### src/rtl/mult_cell_arbiter.sv
`default_nettype none
// ============================================================================
// Module   : mult_cell_arbiter
// Purpose  : Shares one pipelined multiply cell between two requester lanes.
//            Each lane runs IDLE -> WAIT -> DONE and holds one operation at a
//            time. A {valid, lane} tag pipeline routes each product back to
//            the lane that issued it.
// Options  : MULT_ARB_FIXED_PRIO_EN - lane 0 always wins contention
//            (default build: round-robin on the last granted lane)
// Revision : 1.0 - initial release
// ============================================================================
module mult_cell_arbiter #(
  parameter int MUL_LATENCY = 1
) (
  input  logic        clk,
  input  logic        reset,
  input  logic        req0_valid,
  input  logic        req1_valid,
  output logic        req0_ready,
  output logic        req1_ready,
  input  logic [31:0] req0_src1,
  input  logic [31:0] req0_src2,
  input  logic [31:0] req1_src1,
  input  logic [31:0] req1_src2,
  output logic        rsp0_valid,
  output logic        rsp1_valid,
  input  logic        rsp0_ready,
  input  logic        rsp1_ready,
  output logic [31:0] rsp0_result,
  output logic [31:0] rsp1_result,
  output logic [31:0] mul_src1,
  output logic [31:0] mul_src2,
  input  logic [31:0] mul_result,
  output logic        arb_busy
);

  typedef enum logic [1:0] {
    IDLE = 2'd0,
    WAIT = 2'd1,
    DONE = 2'd2
  } lane_state_t;

  lane_state_t state_q [2];
  lane_state_t state_d [2];

  logic [1:0]  req_valid_v;
  logic [1:0]  rsp_ready_v;
  logic [1:0]  eligible;
  logic [1:0]  grant;
  logic [1:0]  capture;
  logic [31:0] result_q [2];

  // Tag pipeline: stage 0 is written in the grant cycle, the last stage is
  // the tag whose product is on mul_result in the current cycle.
  logic [MUL_LATENCY-1:0] pipe_valid;
  logic [MUL_LATENCY-1:0] pipe_lane;
  logic                   exit_valid;
  logic                   exit_lane;

  assign req_valid_v = {req1_valid, req0_valid};
  assign rsp_ready_v = {rsp1_ready, rsp0_ready};
  assign exit_valid  = pipe_valid[MUL_LATENCY-1];
  assign exit_lane   = pipe_lane[MUL_LATENCY-1];
  assign capture[0]  = exit_valid && !exit_lane;
  assign capture[1]  = exit_valid &&  exit_lane;

  // A lane may be granted only from IDLE (registered state), never in reset.
  always_comb begin
    eligible = 2'b00;
    for (int i = 0; i < 2; i++) begin
      eligible[i] = !reset && (state_q[i] == IDLE) && req_valid_v[i];
    end
  end

`ifdef MULT_ARB_FIXED_PRIO_EN
  // Fixed priority: lane 0 wins whenever both lanes are eligible.
  always_comb begin
    grant    = 2'b00;
    grant[0] = eligible[0];
    grant[1] = eligible[1] && !eligible[0];
  end
`else
  // Last granted lane; reset value 1 so lane 0 wins the first contention.
  logic last_grant;

  // Round-robin: under contention the lane not granted most recently wins.
  always_comb begin
    grant = eligible;
    if (eligible == 2'b11) begin
      grant[0] = last_grant;
      grant[1] = !last_grant;
    end
  end

  // Pointer moves only when a grant actually happens.
  always_ff @(posedge clk) begin
    if (reset) begin
      last_grant <= 1'b1;
    end else if (grant != 2'b00) begin
      last_grant <= grant[1];
    end
  end
`endif

  // Granted lane's operands go straight to the multiply cell; zero otherwise.
  always_comb begin
    mul_src1 = 32'h0;
    mul_src2 = 32'h0;
    if (grant[0]) begin
      mul_src1 = req0_src1;
      mul_src2 = req0_src2;
    end else if (grant[1]) begin
      mul_src1 = req1_src1;
      mul_src2 = req1_src2;
    end
  end

  // Shift the {valid, lane} tag alongside the multiply cell's latency.
  always_ff @(posedge clk) begin
    if (reset) begin
      pipe_valid <= '0;
      pipe_lane  <= '0;
    end else begin
      pipe_valid[0] <= |grant;
      pipe_lane[0]  <= grant[1];
      for (int k = 1; k < MUL_LATENCY; k++) begin
        pipe_valid[k] <= pipe_valid[k-1];
        pipe_lane[k]  <= pipe_lane[k-1];
      end
    end
  end

  // Lane state registers.
  always_ff @(posedge clk) begin
    if (reset) begin
      state_q[0] <= IDLE;
      state_q[1] <= IDLE;
    end else begin
      state_q[0] <= state_d[0];
      state_q[1] <= state_d[1];
    end
  end

  // Lane next-state: grant -> WAIT, tagged product -> DONE, consumed -> IDLE.
  always_comb begin
    for (int i = 0; i < 2; i++) begin
      state_d[i] = state_q[i];
      case (state_q[i])
        IDLE:    if (grant[i])       state_d[i] = WAIT;
        WAIT:    if (capture[i])     state_d[i] = DONE;
        DONE:    if (rsp_ready_v[i]) state_d[i] = IDLE;
        default:                     state_d[i] = IDLE;
      endcase
    end
  end

  // Capture the product into the tagged lane only; held until next capture.
  always_ff @(posedge clk) begin
    if (reset) begin
      result_q[0] <= 32'h0;
      result_q[1] <= 32'h0;
    end else begin
      if (capture[0]) result_q[0] <= mul_result;
      if (capture[1]) result_q[1] <= mul_result;
    end
  end

  assign req0_ready  = grant[0];
  assign req1_ready  = grant[1];
  assign rsp0_valid  = (state_q[0] == DONE);
  assign rsp1_valid  = (state_q[1] == DONE);
  assign rsp0_result = result_q[0];
  assign rsp1_result = result_q[1];
  assign arb_busy    = (state_q[0] != IDLE) || (state_q[1] != IDLE);

endmodule
`default_nettype wire

### config.mk
export PLATFORM = ihp-sg13g2
export DESIGN_NAME = mult_cell_arbiter
export DESIGN_NICKNAME = d
export VERILOG_FILES = /design/src/rtl/mult_cell_arbiter.sv
export SDC_FILE = /design/constraint.sdc
export NUM_CORES = 1
export LEC_CHECK = 0
export BUFFER_PORTS_ARGS = -buffer_cell sg13g2_buf_2
export CAP_MARGIN = 20
export CORE_MARGIN = 20
export CORE_UTILIZATION = 50
export CTS_BUF_LIST = sg13g2_buf_4
export CTS_CLUSTER_DIAMETER = 50
export CTS_CLUSTER_SIZE = 6
export DETAILED_ROUTE_END_ITERATION = 10
export PLACE_DENSITY = 0.94
export SLEW_MARGIN = 20
export SYNTH_ARGS = -nofsm -noshare
export SYNTH_HDL_FRONTEND = slang
export SYNTH_SLANG_ARGS = --single-unit
### constraint.sdc
create_clock -name clk -period 1.35 [get_ports clk]
set_input_delay 0.0675 -clock clk [delete_from_list [all_inputs] [get_ports clk]]
set_output_delay 0.0675 -clock clk [all_outputs]
set_load 0.01 [all_outputs]
## Word level (Yosys, flattened, before mapping)

Memories as Yosys holds them, arrays and structs flattened.
Cells that the tools add are included.

- Bits in registers: 3
- Memory bits (writable): 68
- Input port bits: 166
- Output and inout bits: 133
- Word-level logic and storage cells: 56
- Memories: 2

Memory list:

| memory | words | width | rd ports | clocked after Yosys merged registers in | write ports | RTL line | source |
|---|---|---|---|---|---|---|---|
| result_q | 2 | 32 | 2 | 0 | 2 | 51 | `logic [31:0] result_q [2];` |
| state_q | 2 | 2 | 2 | 0 | 2 | 43 | `lane_state_t state_q [2];` |

- Eq/ne operators: 5
- Mux-type cells: 26
- Bitwise logic cells: 4
- Reductions and logical operators: 16

Operators by type and width:

| operator | number |
|---|---|
| 32-bit two-way mux | 6 |
| 2-bit two-way mux | 9 |
| 2-bit one-hot mux with 3 select lines | 2 |
| 1-bit two-way mux | 9 |
| 2-bit == test, second input constant | 3 |
| 1-bit logical AND | 6 |
| 2-bit nonzero test | 3 |
| 2-bit by 1-bit == test with 1-bit output, second input constant | 2 |
| 2-bit logical NOT | 2 |
| 1-bit bitwise OR | 4 |
| 1-bit logical NOT | 3 |
| 2-bit OR reduction | 1 |
| 1-bit logical OR | 1 |

## Depth between registers and ports, before layout

Gate-level depths: netlist (run 1).

- Word-level depth: 8
- Gate-level depth with buffers: 7
- Gate-level depth less buffers: 4

## Worst setup path before layout (run 1)

No wires, ideal clock.

- Path type: reg2reg
- Start: memory state_q[0][3] in the netlist's numbering
- End: memory state_q[0][2] in the netlist's numbering
- Library setup time: 0.134 ns
- Arrival: 0.722 ns
- Setup slack: 0.493 ns
- Cell stages (with the launch flop): 7
- Clock period less this slack: 0.857 ns
- Cells stage by stage: dfrbpq_1 nor2_2 and2_1 buf_8 buf_16 a21oi_1 nor4_2

RTL lines:

| item | RTL line |
|---|---|
| from (decl) | 43 |

==> metrics, run 1 <==
crit path from=state_q[0][2]; share of layout cells above drive strength 1=36.1%; DR WL Metal3=~14,000 um; Cell Chain, Critical Path=nor2_2, and2_2, buf_8, buf_8, nand3_1, a21oi_1, buf_2; most frequent cell after synthesis=nand2_1; critical path's slowest cell=dfrbpq_2; DR WL Metal4=~3700 um; H-Tree Depth=4; Final Max Slew Viols=0; DP HPWL=22,400 um; CTS clk-pin slew, worst paths=~0.040 ns; Port Buffers=a little under 300; drt first-iter violations=between 500 and 600; Peak Freq=between 0.7 and 0.8 GHz; Vias/cell=6.05; syn avg cell area=around 14 um^2; final setup vio count=20; total CTS buffers=17; violated checks=fanout limit, setup timing; critical path's largest stage delay=approximately 0.21 ns; top cell family by delay on the critical path=simple AND/OR/NAND/NOR gates; GRT Overall Usage=between 10% and 20%; global-route wire length before repair=roughly 44,000 um; Post-Syn Instances=554; Setup Skew=0.00676 ns; register area=0.00349 mm^2; RSZ-0062 raised after global routing=yes; Crit Path Category=register to output pin; Max clock buf depth=2; area grow syn2layout=59.6%; detailed-route via count=6,383; TritonCTS Sinks=roughly 70; worst min path class=input port to register; Place WS=roughly 0.17 ns; post-synth top area cell=dfrbpq_1; Initial Utilization=a little over half; Max-cap violations=0; Ports=approximately 300; leak pwr=roughly 280 nW; Max-slew headroom=90.3%; Tcrit/Tclk final=105%; DRC viols=0; DIE AREA=between 0.02 and 0.03 mm^2; status=finished, violations left; DIE WIDTH=about 170 um; Hold Path Origin=rsp1_ready; nets@finish=roughly 1,200; worst-skew pair later-pin latency=between 0.2 and 0.3 ns; CTS tree=built; power share of the clock group=19.3%; CTS root buffer=buf_4; Seq cells post-synth=71; final cell count without fillers=1,055; Finished Cell Area=around 0.013 mm^2; row count=32; top post-synthesis cells by area=dfrbpq_1 44%, a21oi_1 15%, nand3_1 15%; P_sw=between 1 and 1.5 mW; Worst Path Arrival=between 1 and 1.5 ns; ANT cells=0; number of distinct library cells after synthesis=21; worst r2r src=state_q[0][0]; PwrDens=between 400 and 500 mW/mm^2; Post-synth top flop=dfrbpq_1; yosys warns=1; setup TNS=-0.416 ns; P_int=between 4 and 5 mW; Synth Cell Area=between 0.007 and 0.008 mm^2; Post-synth top cells=132 x nand2_1, 130 x a21oi_1, 129 x nand3_1, 71 x dfrbpq_1, 21 x buf_1; TAP cells=0; CP Capture Type=output pin; CP bufs+invs=3; Fin. Hold Viols=0; most frequent CP cell=buf_8; register area share after synthesis=~44%; post-synth top area share=43.8%; Worst Setup Slack, final=-0.0697 ns; final-layout fill cell count=538; Routed WL per cell=31.4 um; Metal2 WL=between 10,000 and 15,000 um; max-fanout violation count=1; GPL Wtd Cong=0.710; CP required=about 1.3 ns; core area=about 0.015 mm^2; 1st-pass router iterations=4; vias in the first global route=just under 6,000; area of the multi-input gates=~0.0036 mm^2; startpoint types=register; Logic pwr share=roughly 25%; pin count of the biggest net entering global routing=17; Critical Path Fanout Max=7; antenna viol nets, final=0; GRT overflow=0; placed cell count=960; worst slew pin tran=~0.24 ns; Post-Route WL=33,100 um; DP Area=~0.011 mm^2; initial antenna violation count=0; die height=166 um; switching share of power=a little under a quarter; peak supply drop=12.7 mV; Sequential Power Share=around 56%; crit path time final=1.42 ns
==> power groups by stage <==
stage	clock network (mW)	registers (mW)	logic (mW)
2_1_floorplan	0	3.04	0.567
3_3_place_gp	0	3.03	0.958
3_5_place_dp	0	3.03	0.977
4_1_cts	0.998	3.00	1.06
5_1_grt	1.13	3.00	1.40
6_report	1.04	3.00	1.32
==> cells by family after synthesis <==
group	after synthesis	synth area share, %
flip-flops	71	43.8
other	1	0.0913
multiplexers	1	0.228
AND/OR/NAND/NOR	285	29.6
AO/OA/AOI/OAI	133	15.2
buffers and inverters	63	11.1
==> tightest hold or removal path: stages <==
cell and delay (ns):
buf_2 0.06, nor2_1 0.04, nor2b_1 0.10, nor4_2 0.06
==> registers in the layout, indices dropped and copies added (netlist names) <==
name / cells
exit_valid: 1
result_q: 64
exit_lane: 1
last_grant: 1
state_q: 4
==> layout by cell type (no fill, tap or decap) <==
master / instances
dfrbpq_2: 4
o21ai_1: 1
nand2_2: 2
nor4_2: 1
buf_8: 19
nor2b_1: 8
and2_2: 2
a21oi_1: 126
nand2b_1: 1
and2_1: 3
nand3_1: 129
tiehi: 71
nor3_1: 1
buf_2: 319
mux2_1: 1
buf_4: 21
dlygate4sd3_1: 33
buf_16: 4
nand2_1: 130
a21oi_2: 4
dfrbpq_1: 67
a22oi_1: 2
nor2_2: 5
buf_1: 87
nor2_1: 3
inv_1: 11
==> repair_timing <==
item                                    CTS  global route
gates resized for setup                  24            62
pin swaps                                 4            81
endpoints found under the setup margin   64            65
cloned                                    0             0
hold buffers                             32             1
hold endpoints to repair                 64             1
setup buffers                             2            34
==> cell type report <==
cell class	instances	area share, %
flip-flops and latches	71	27.5
multi-input cells	419	28.6
clock inverters	9	0.386
inverters	2	0.0858
repair buffers	466	37.5
tie cells	71	4.06
clock buffers	17	1.95
==> metrics by stage <==
stage	utilization, %	power [mW]	hold WS, ns
floorplan	-	3.61	0.171
global placement	72.8	3.98	0.243
detailed placement	72.8	4.01	0.248
CTS	78.7	5.06	0.000611
global route	83.4	5.53	0.0501
finish	83.4	5.35	0.0815
==> routing by layer <==
| layer | track usage [%] | up-vias | share of wire [%] |
|---|---|---|---|
| Metal5 | 0 | - | 0.44 |
| Metal4 | 1.93 | 14 | 11 |
| Metal1 | - | 2878 | - |
| Metal3 | 22.7 | 546 | 44 |
| Metal2 | 34.7 | 2945 | 45 |
==> path summary, 6_finish.rpt <==
kind,depth (start not counted),end,slack [ns]
worst min-delay path,4,state_q[0][2],0.08
worst max-delay path,7,mul_src1[18],-0.07
worst max register to register,14,exit_valid,0
worst min register to register,1,state_q[0][0],0.29
No activity file was read; power rests on OpenSTA's default activity.
==> inputs of run 2 (changes only) <==
--- a/config.mk
+++ b/config.mk
@@ -5,6 +5,7 @@
 export SDC_FILE = /design/constraint.sdc
 export NUM_CORES = 1
 export LEC_CHECK = 0
+export ABC_AREA = 1
 export BUFFER_PORTS_ARGS = -buffer_cell sg13g2_buf_2
 export CAP_MARGIN = 20
 export CORE_MARGIN = 20
@@ -13,7 +14,8 @@
 export CTS_CLUSTER_DIAMETER = 50
 export CTS_CLUSTER_SIZE = 6
 export DETAILED_ROUTE_END_ITERATION = 10
-export PLACE_DENSITY = 0.94
+export PLACE_DENSITY = 0.95
+export SKIP_CTS_REPAIR_TIMING = 1
 export SLEW_MARGIN = 20
 export SYNTH_ARGS = -nofsm -noshare
 export SYNTH_HDL_FRONTEND = slang
==> run 2 against run 1 <==
Compared with the run above: clock skew rose by 0.0023 ns; via count is 7.4% lower; the run still ends with fanout limit, setup timing unresolved; clock-buffer cell count stayed put; register-to-register slack improved by 0.12 ns; wire length shrank 9.3%; critical path depth increased by 2; flip-flop and latch count unchanged; sequential power about the same; setup slack improved by 0.049 ns; global-route usage decreased by 2.0 points; largest cell class unchanged; core utilization decreased by 1.9 points.
==> metrics, run 2 <==
CP required=1.28 ns (about the same); H-Tree Depth=4 (unchanged); Synth Cell Area=0.00765 mm^2 (-3.7%); antenna viol nets, final=0 (unchanged); post-synth top area share=45.4% (+1.7 points); Post-synth top cells=196 x nand3_1, 74 x nand2_1, 71 x dfrbpq_1, 70 x inv_1, 64 x o21ai_1; DR WL Metal4=2630 um (-29%); critical path's largest stage delay=0.20 ns (about the same); Port Buffers=298 (unchanged); Reg with most FFs=result_q; number of flip-flops in the largest register=64 (unchanged); detailed-route via count=5,911 (-7.4%); peak supply drop=7.69 mV (-39%); global-route wire length before repair=36,200 um (-18%); RSZ-0062 raised after global routing=yes; max-fanout violation count=1 (unchanged); Max clock buf depth=2 (unchanged); syn avg cell area=14.0 um^2 (-2.4%); violated checks=fanout limit, setup timing; most frequent cell after synthesis=nand3_1; row count=32 (unchanged); Vias/cell=5.74 (-5.1%); Worst Setup Slack, final=-0.0205 ns (+0.0492 ns); Seq cells post-synth=71 (unchanged); share of layout cells above drive strength 1=35.7% (-0.39 points); Tcrit/Tclk final=102% (-3.6 points); vias in the first global route=4,922 (-15%); leak pwr=288 nW (+3.4%); Fin. Hold Viols=0 (unchanged); final setup vio count=5 (-75%); ANT cells=0 (unchanged); Post-Route WL=30,000 um (-9.3%); post-synth top area cell=dfrbpq_1; worst-skew pair later-pin latency=0.29 ns (about the same); status=finished, violations left; critical path's slowest cell=dfrbpq_2; commonest non-fill, non-tap cell in the layout=buf_2; initial antenna violation count=0 (unchanged); nets@finish=1,189 (-2.1%); Post-synth top flop=dfrbpq_1; number of distinct library cells after synthesis=19 (-9.5%); core area=0.0149 mm^2 (-1.9%); worst min path class=input port to register; area grow syn2layout=58.8%; CTS tree=built; total CTS buffers=17 (unchanged); DIE WIDTH=164 um (-1.4%); GRT overflow=0 (unchanged); CP Capture Type=output pin; Cell Chain, Critical Path=nor2_2, nand2_2, nor2b_2, buf_2, buf_8, buf_1, nand3_1, nand2_1, buf_2; Max-cap violations=0 (unchanged); yosys warns=1 (unchanged); Peak Freq=0.730 GHz (+3.6%); 1st-pass router iterations=5 (+1); setup TNS=-0.0407 ns (+0.375 ns); die height=164 um (-1.4%); DIE AREA=0.0268 mm^2 (-2.8%); crit path time final=1.37 ns (-0.0492 ns); worst slew pin tran=0.236 ns (-0.00673 ns); DP HPWL=21,400 um (-4.3%); startpoint types=register; Ports=299 (unchanged); drt first-iter violations=537 (-2.5%); Worst Path Arrival=1.30 ns (-0.05 ns); Routed WL per cell=29.2 um (-7.1%); PwrDens=427 mW/mm^2 (+1.0%); CTS root buffer=buf_4; register area share after synthesis=45.4% (+1.7 points); DR WL Metal3=13,500 um (-6.7%); Post-Syn Instances=547 (-1.3%); CTS clk-pin slew, worst paths=0.04 ns (about the same); commonest non-fill, non-tap cells in the layout=313 x buf_2, 196 x nand3_1, 79 x inv_1, 72 x nand2_1, 71 x tiehi; Metal2 WL=13,900 um (-6.2%); DRC viols=0 (unchanged); Max-slew headroom=90.6% (+0.27 points); Initial Utilization=51.3% (-0.94 points); top post-synthesis cells by area=dfrbpq_1 45%, nand3_1 23%, o21ai_1 7.6%; Final Max Slew Viols=0 (unchanged); GRT Overall Usage=12.4% (-2.0 points); Setup Skew=0.00909 ns (+0.00233 ns); biggest regs=result_q: 64 flops, state_q: 4 flops; TAP cells=0 (unchanged); pin count of the biggest net entering global routing=17 (unchanged); Critical Path Fanout Max=8 (+1); GPL Wtd Cong=0.670 (-5.6%); final core utilization=81.5% (-1.9 points); most frequent CP cell=buf_2; Crit Path Category=register to output pin; hold_ws=0.0271 ns (-0.0543 ns); TritonCTS Sinks=71 (unchanged)
run 2: cell types whose count changed after synthesis, moves of 3 or more:
| cell | change |
|---|---|
| buf_8 | +6 |
| buf_16 | -5 |
| nand2_1 | -58 |
| o21ai_1 | +63 |
| nand2_2 | +3 |
| inv_1 | +68 |
| a21oi_1 | -125 |
| and2_1 | -5 |
| buf_1 | -13 |
| nor2_1 | -3 |
| nand3_1 | +67 |
| nor2b_1 | -7 |
run 2: where the power goes:
group          total (mW)  switching [mW]  internal [mW]
Clock                1.01           0.535          0.479
Sequential           3.02          0.0419           2.97
Combinational        1.16           0.612          0.543
Total                5.19            1.19           4.00
run 2: cells by family after synthesis:
kind of cell / after synthesis / synth area share [%]
buf+inv: 122 / 14.2
other cells: 1 / 0.0948
simple gates: 284 / 32.0
compound gates: 69 / 8.18
flops: 71 / 45.4
run 2: stage by stage:
step / power [mW] / setup WS [ns] / std cells / instance area [um^2]
floorplan: 3.53 / 0.559 / 617 / 8160
global placement: 3.95 / 0.276 / 944 / 10800
detailed placement: 3.98 / 0.113 / 945 / 10800
CTS: 4.94 / -0.201 / 971 / 11100
global route: 5.35 / -0.101 / 1030 / 12200
finish: 5.19 / -0.0205 / 1030 / 12200
run 2: critical path: cells and delay by family (launching register included):
kind / cells / cell delay (ns)
and+or+nand+nor: 5 / 0.43
DFF: 1 / 0.20
buffers and inverters: 4 / 0.37
run 2: worst paths after layout:
| check | endpoint | slack, ns | cells after the start | start |
|---|---|---|---|---|
| worst max-delay path | mul_src2[30] | -0.02 | 9 | state_q[0][2] |
| worst min-delay path | last_grant | 0.03 | 3 | reset |
| worst max register to register | result_q[0][35] | 0.12 | 5 | exit_lane |
| worst min register to register | result_q[0][48] | 0.30 | 2 | result_q[0][48] |
run 2: area by class of cell:
cell class              count  area [um^2]
tie cells                  71          515
fillers                   545         2760
multi-input cells         353         3090
clock buffers              17          247
clock inverters             9         49.0
repair buffers            437         4380
flip-flops and latches     71         3480
inverters                  72          396
run 2: routing by layer:
| metal | global-route usage [%] | part of all wire [%] | vias to the layer above |
|---|---|---|---|
| Metal2 | 29.6 | 46 | 2726 |
| Metal1 | - | - | 2764 |
| Metal5 | 0 | 0.13 | - |
| Metal4 | 0.516 | 8.8 | 7 |
| Metal3 | 20.6 | 45 | 414 |
==> inputs of run 3 (changes only) <==
--- a/config.mk
+++ b/config.mk
@@ -9,12 +9,12 @@
 export BUFFER_PORTS_ARGS = -buffer_cell sg13g2_buf_2
 export CAP_MARGIN = 20
 export CORE_MARGIN = 20
-export CORE_UTILIZATION = 50
+export CORE_UTILIZATION = 40
 export CTS_BUF_LIST = sg13g2_buf_4
 export CTS_CLUSTER_DIAMETER = 50
 export CTS_CLUSTER_SIZE = 6
 export DETAILED_ROUTE_END_ITERATION = 10
-export PLACE_DENSITY = 0.95
+export PLACE_DENSITY = 0.79
 export SKIP_CTS_REPAIR_TIMING = 1
 export SLEW_MARGIN = 20
 export SYNTH_ARGS = -nofsm -noshare
==> run 3 against run 2 <==
Compared with the run above: the flow finishes with violations (fanout limit); setup slack gained 0.027 ns; die area up 19%; first-iteration DRC count fell by 55%; register-to-register slack improved by 0.09 ns; sequential power is essentially flat; critical endpoint is now mul_src1[5].
==> metrics, run 3 (synthesized netlist as in run 2, its figures left out) <==
TAP cells=0 (unchanged); crit path time final=1.34 ns (-0.0269 ns); Port Buffers=298 (unchanged); Routed WL per cell=25.6 um (-12%); Tcrit/Tclk final=99.5% (-2.0 points); DR WL Metal3=12,200 um (-9.6%); drt first-iter violations=241 (-55%); Setup Skew=0.00339 ns (-0.00569 ns); Final Max Slew Viols=0 (unchanged); commonest non-fill, non-tap cell in the layout=buf_2; DIE WIDTH=178 um (+8.9%); Min-Delay Endpoint=last_grant; DR WL Metal4=706 um (-73%); GRT Overall Usage=9.97% (-2.4 points); DP HPWL=21,100 um (-1.4%); Max-cap violations=0 (unchanged); Hold Path Origin=reset; CP Capture Type=output pin; core area=0.0182 mm^2 (+22%); share of layout cells above drive strength 1=36.9% (+1.1 points); vias in the first global route=4,908 (-0.28%); startpoint types=register; worst min path class=input port to register; placed cell count=942 (-0.32%); Max clock buf depth=2 (unchanged); commonest non-fill, non-tap cells in the layout=327 x buf_2, 196 x nand3_1, 79 x inv_1, 74 x nand2_1, 71 x tiehi; initial antenna violation count=0 (unchanged); Max-slew headroom=90.5% (about the same); Initial Utilization=42.0% (-9.3 points); 1st-pass router iterations=4 (-1); RR Endpoint=result_q[0][27]; Vias/cell=5.03 (-12%); Worst R2R Path Depth=5 (unchanged); final cell count without fillers=1,020 (-0.97%); reg2reg setup slack=0.21 ns (+0.09 ns); worst hold path cell count=3 (unchanged); Fin. Hold Viols=0 (unchanged); peak supply drop=4.84 mV (-37%); leak pwr=466 nW (+62%); CTS clk-pin slew, worst paths=0.04 ns (about the same); CTS root buffer=buf_4; area grow syn2layout=59.7%; CTS tree=built; Crit Path Category=register to output pin; biggest regs=result_q: 64 flops, state_q: 4 flops; ANT cells=0 (unchanged); row count=35 (+9.4%); violated checks=fanout limit; number of flip-flops in the largest register=64 (unchanged); global-route wire length before repair=34,600 um (-4.6%); nets@finish=1,179 (-0.84%); final setup vio count=0 (-5); total CTS buffers=17 (unchanged); TritonCTS Sinks=71 (unchanged); Metal2 WL=13,200 um (-5.1%); max-fanout violation count=1 (unchanged); Reg with most FFs=result_q; GPL Wtd Cong=0.685 (+2.1%); DP Area=0.0108 mm^2 (-0.35%); RSZ-0062 raised after global routing=yes; setup TNS=0 ns (+0.0407 ns); detailed-route via count=5,131 (-13%); Critical Path Fanout Max=7 (-1); Finished Cell Area=0.0122 mm^2 (+0.54%); status=finished, violations left; Peak Freq=0.744 GHz (+2.0%); H-Tree Depth=4 (unchanged); antenna viol nets, final=0 (unchanged); die height=178 um (+8.9%); CP required=1.28 ns (about the same); worst r2r src=exit_valid; worst slew pin tran=0.238 ns (+0.00193 ns); PwrDens=419 mW/mm^2 (-1.8%); pin count of the biggest net entering global routing=17 (unchanged); Final Power=5.12 mW (-1.3%); DRC viols=0 (unchanged); Ports=299 (unchanged); Worst Path Arrival=1.28 ns (-0.02 ns); Post-Route WL=26,100 um (-13%); worst-skew pair later-pin latency=0.28 ns (about the same); GRT overflow=0 (unchanged); DIE AREA=0.0318 mm^2 (+19%)
==> run 3: changes by cell type in the layout (fill, tap and decap cells not counted), sizes merged <==
cell	before	now
buf	418	408
==> run 3: metal layers <==
| metal | up-vias | track usage [%] | part of all wire (%) |
|---|---|---|---|
| Metal1 | 2735 | - | - |
| Metal2 | 2242 | 23.2 | 51 |
| Metal3 | 152 | 17.3 | 47 |
| Metal4 | 2 | 0 | 2.7 |
| Metal5 | - | 0 | 0.027 |
==> run 3: how the worst max path moves through the flow <==
stage | slack, ns | cells after the start | end | from
after floorplan | 0.56 | 7 | mul_src1[0] | state_q[0][2]
after global placement | 0.25 | 8 | mul_src1[24] | state_q[0][2]
after detailed placement | 0.23 | 8 | mul_src2[3] | state_q[0][2]
after CTS | -0.09 | 8 | mul_src2[3] | state_q[0][2]
after global routing | -0.10 | 9 | mul_src1[5] | state_q[0][0]
final | 0.006 | 9 | mul_src1[5] | state_q[0][0]
==> run 3: where the power goes <==
group          internal (mW)  switching (mW)
combinational          0.563           0.567
clock                  0.478           0.495
sequential              2.98          0.0393
==> run 3: worst max-delay path, stage by stage (launching register included) <==
cell,delay (ns)
dfrbpq_2,0.19
nor2_2,0.08
nand2_2,0.09
nor2b_2,0.11
buf_2,0.12
buf_8,0.09
buf_16,0.07
nand3_1,0.08
nand2_1,0.06
buf_2,0.10
==> run 3: metrics by stage <==
step | hold WS [ns] | utilization, % | setup WS, ns
6_report | 0.0371 | 67.1 | 0.00637
5_1_grt | 0.0158 | 67.1 | -0.100
2_1_floorplan | 0.120 | - | 0.559
4_1_cts | -0.0745 | 60.7 | -0.0931
3_3_place_gp | 0.228 | 59.1 | 0.255
3_5_place_dp | 0.235 | 59.1 | 0.235
==> run 3: layout make-up <==
cell class / instances / area (um^2)
inverter: 72 / 396
clock buffer: 17 / 247
fill: 945 / 6000
timing repair buffer: 427 / 4460
sequential: 71 / 3480
multi-input combinational: 353 / 3080
clock inverter: 9 / 49.0
tie: 71 / 515
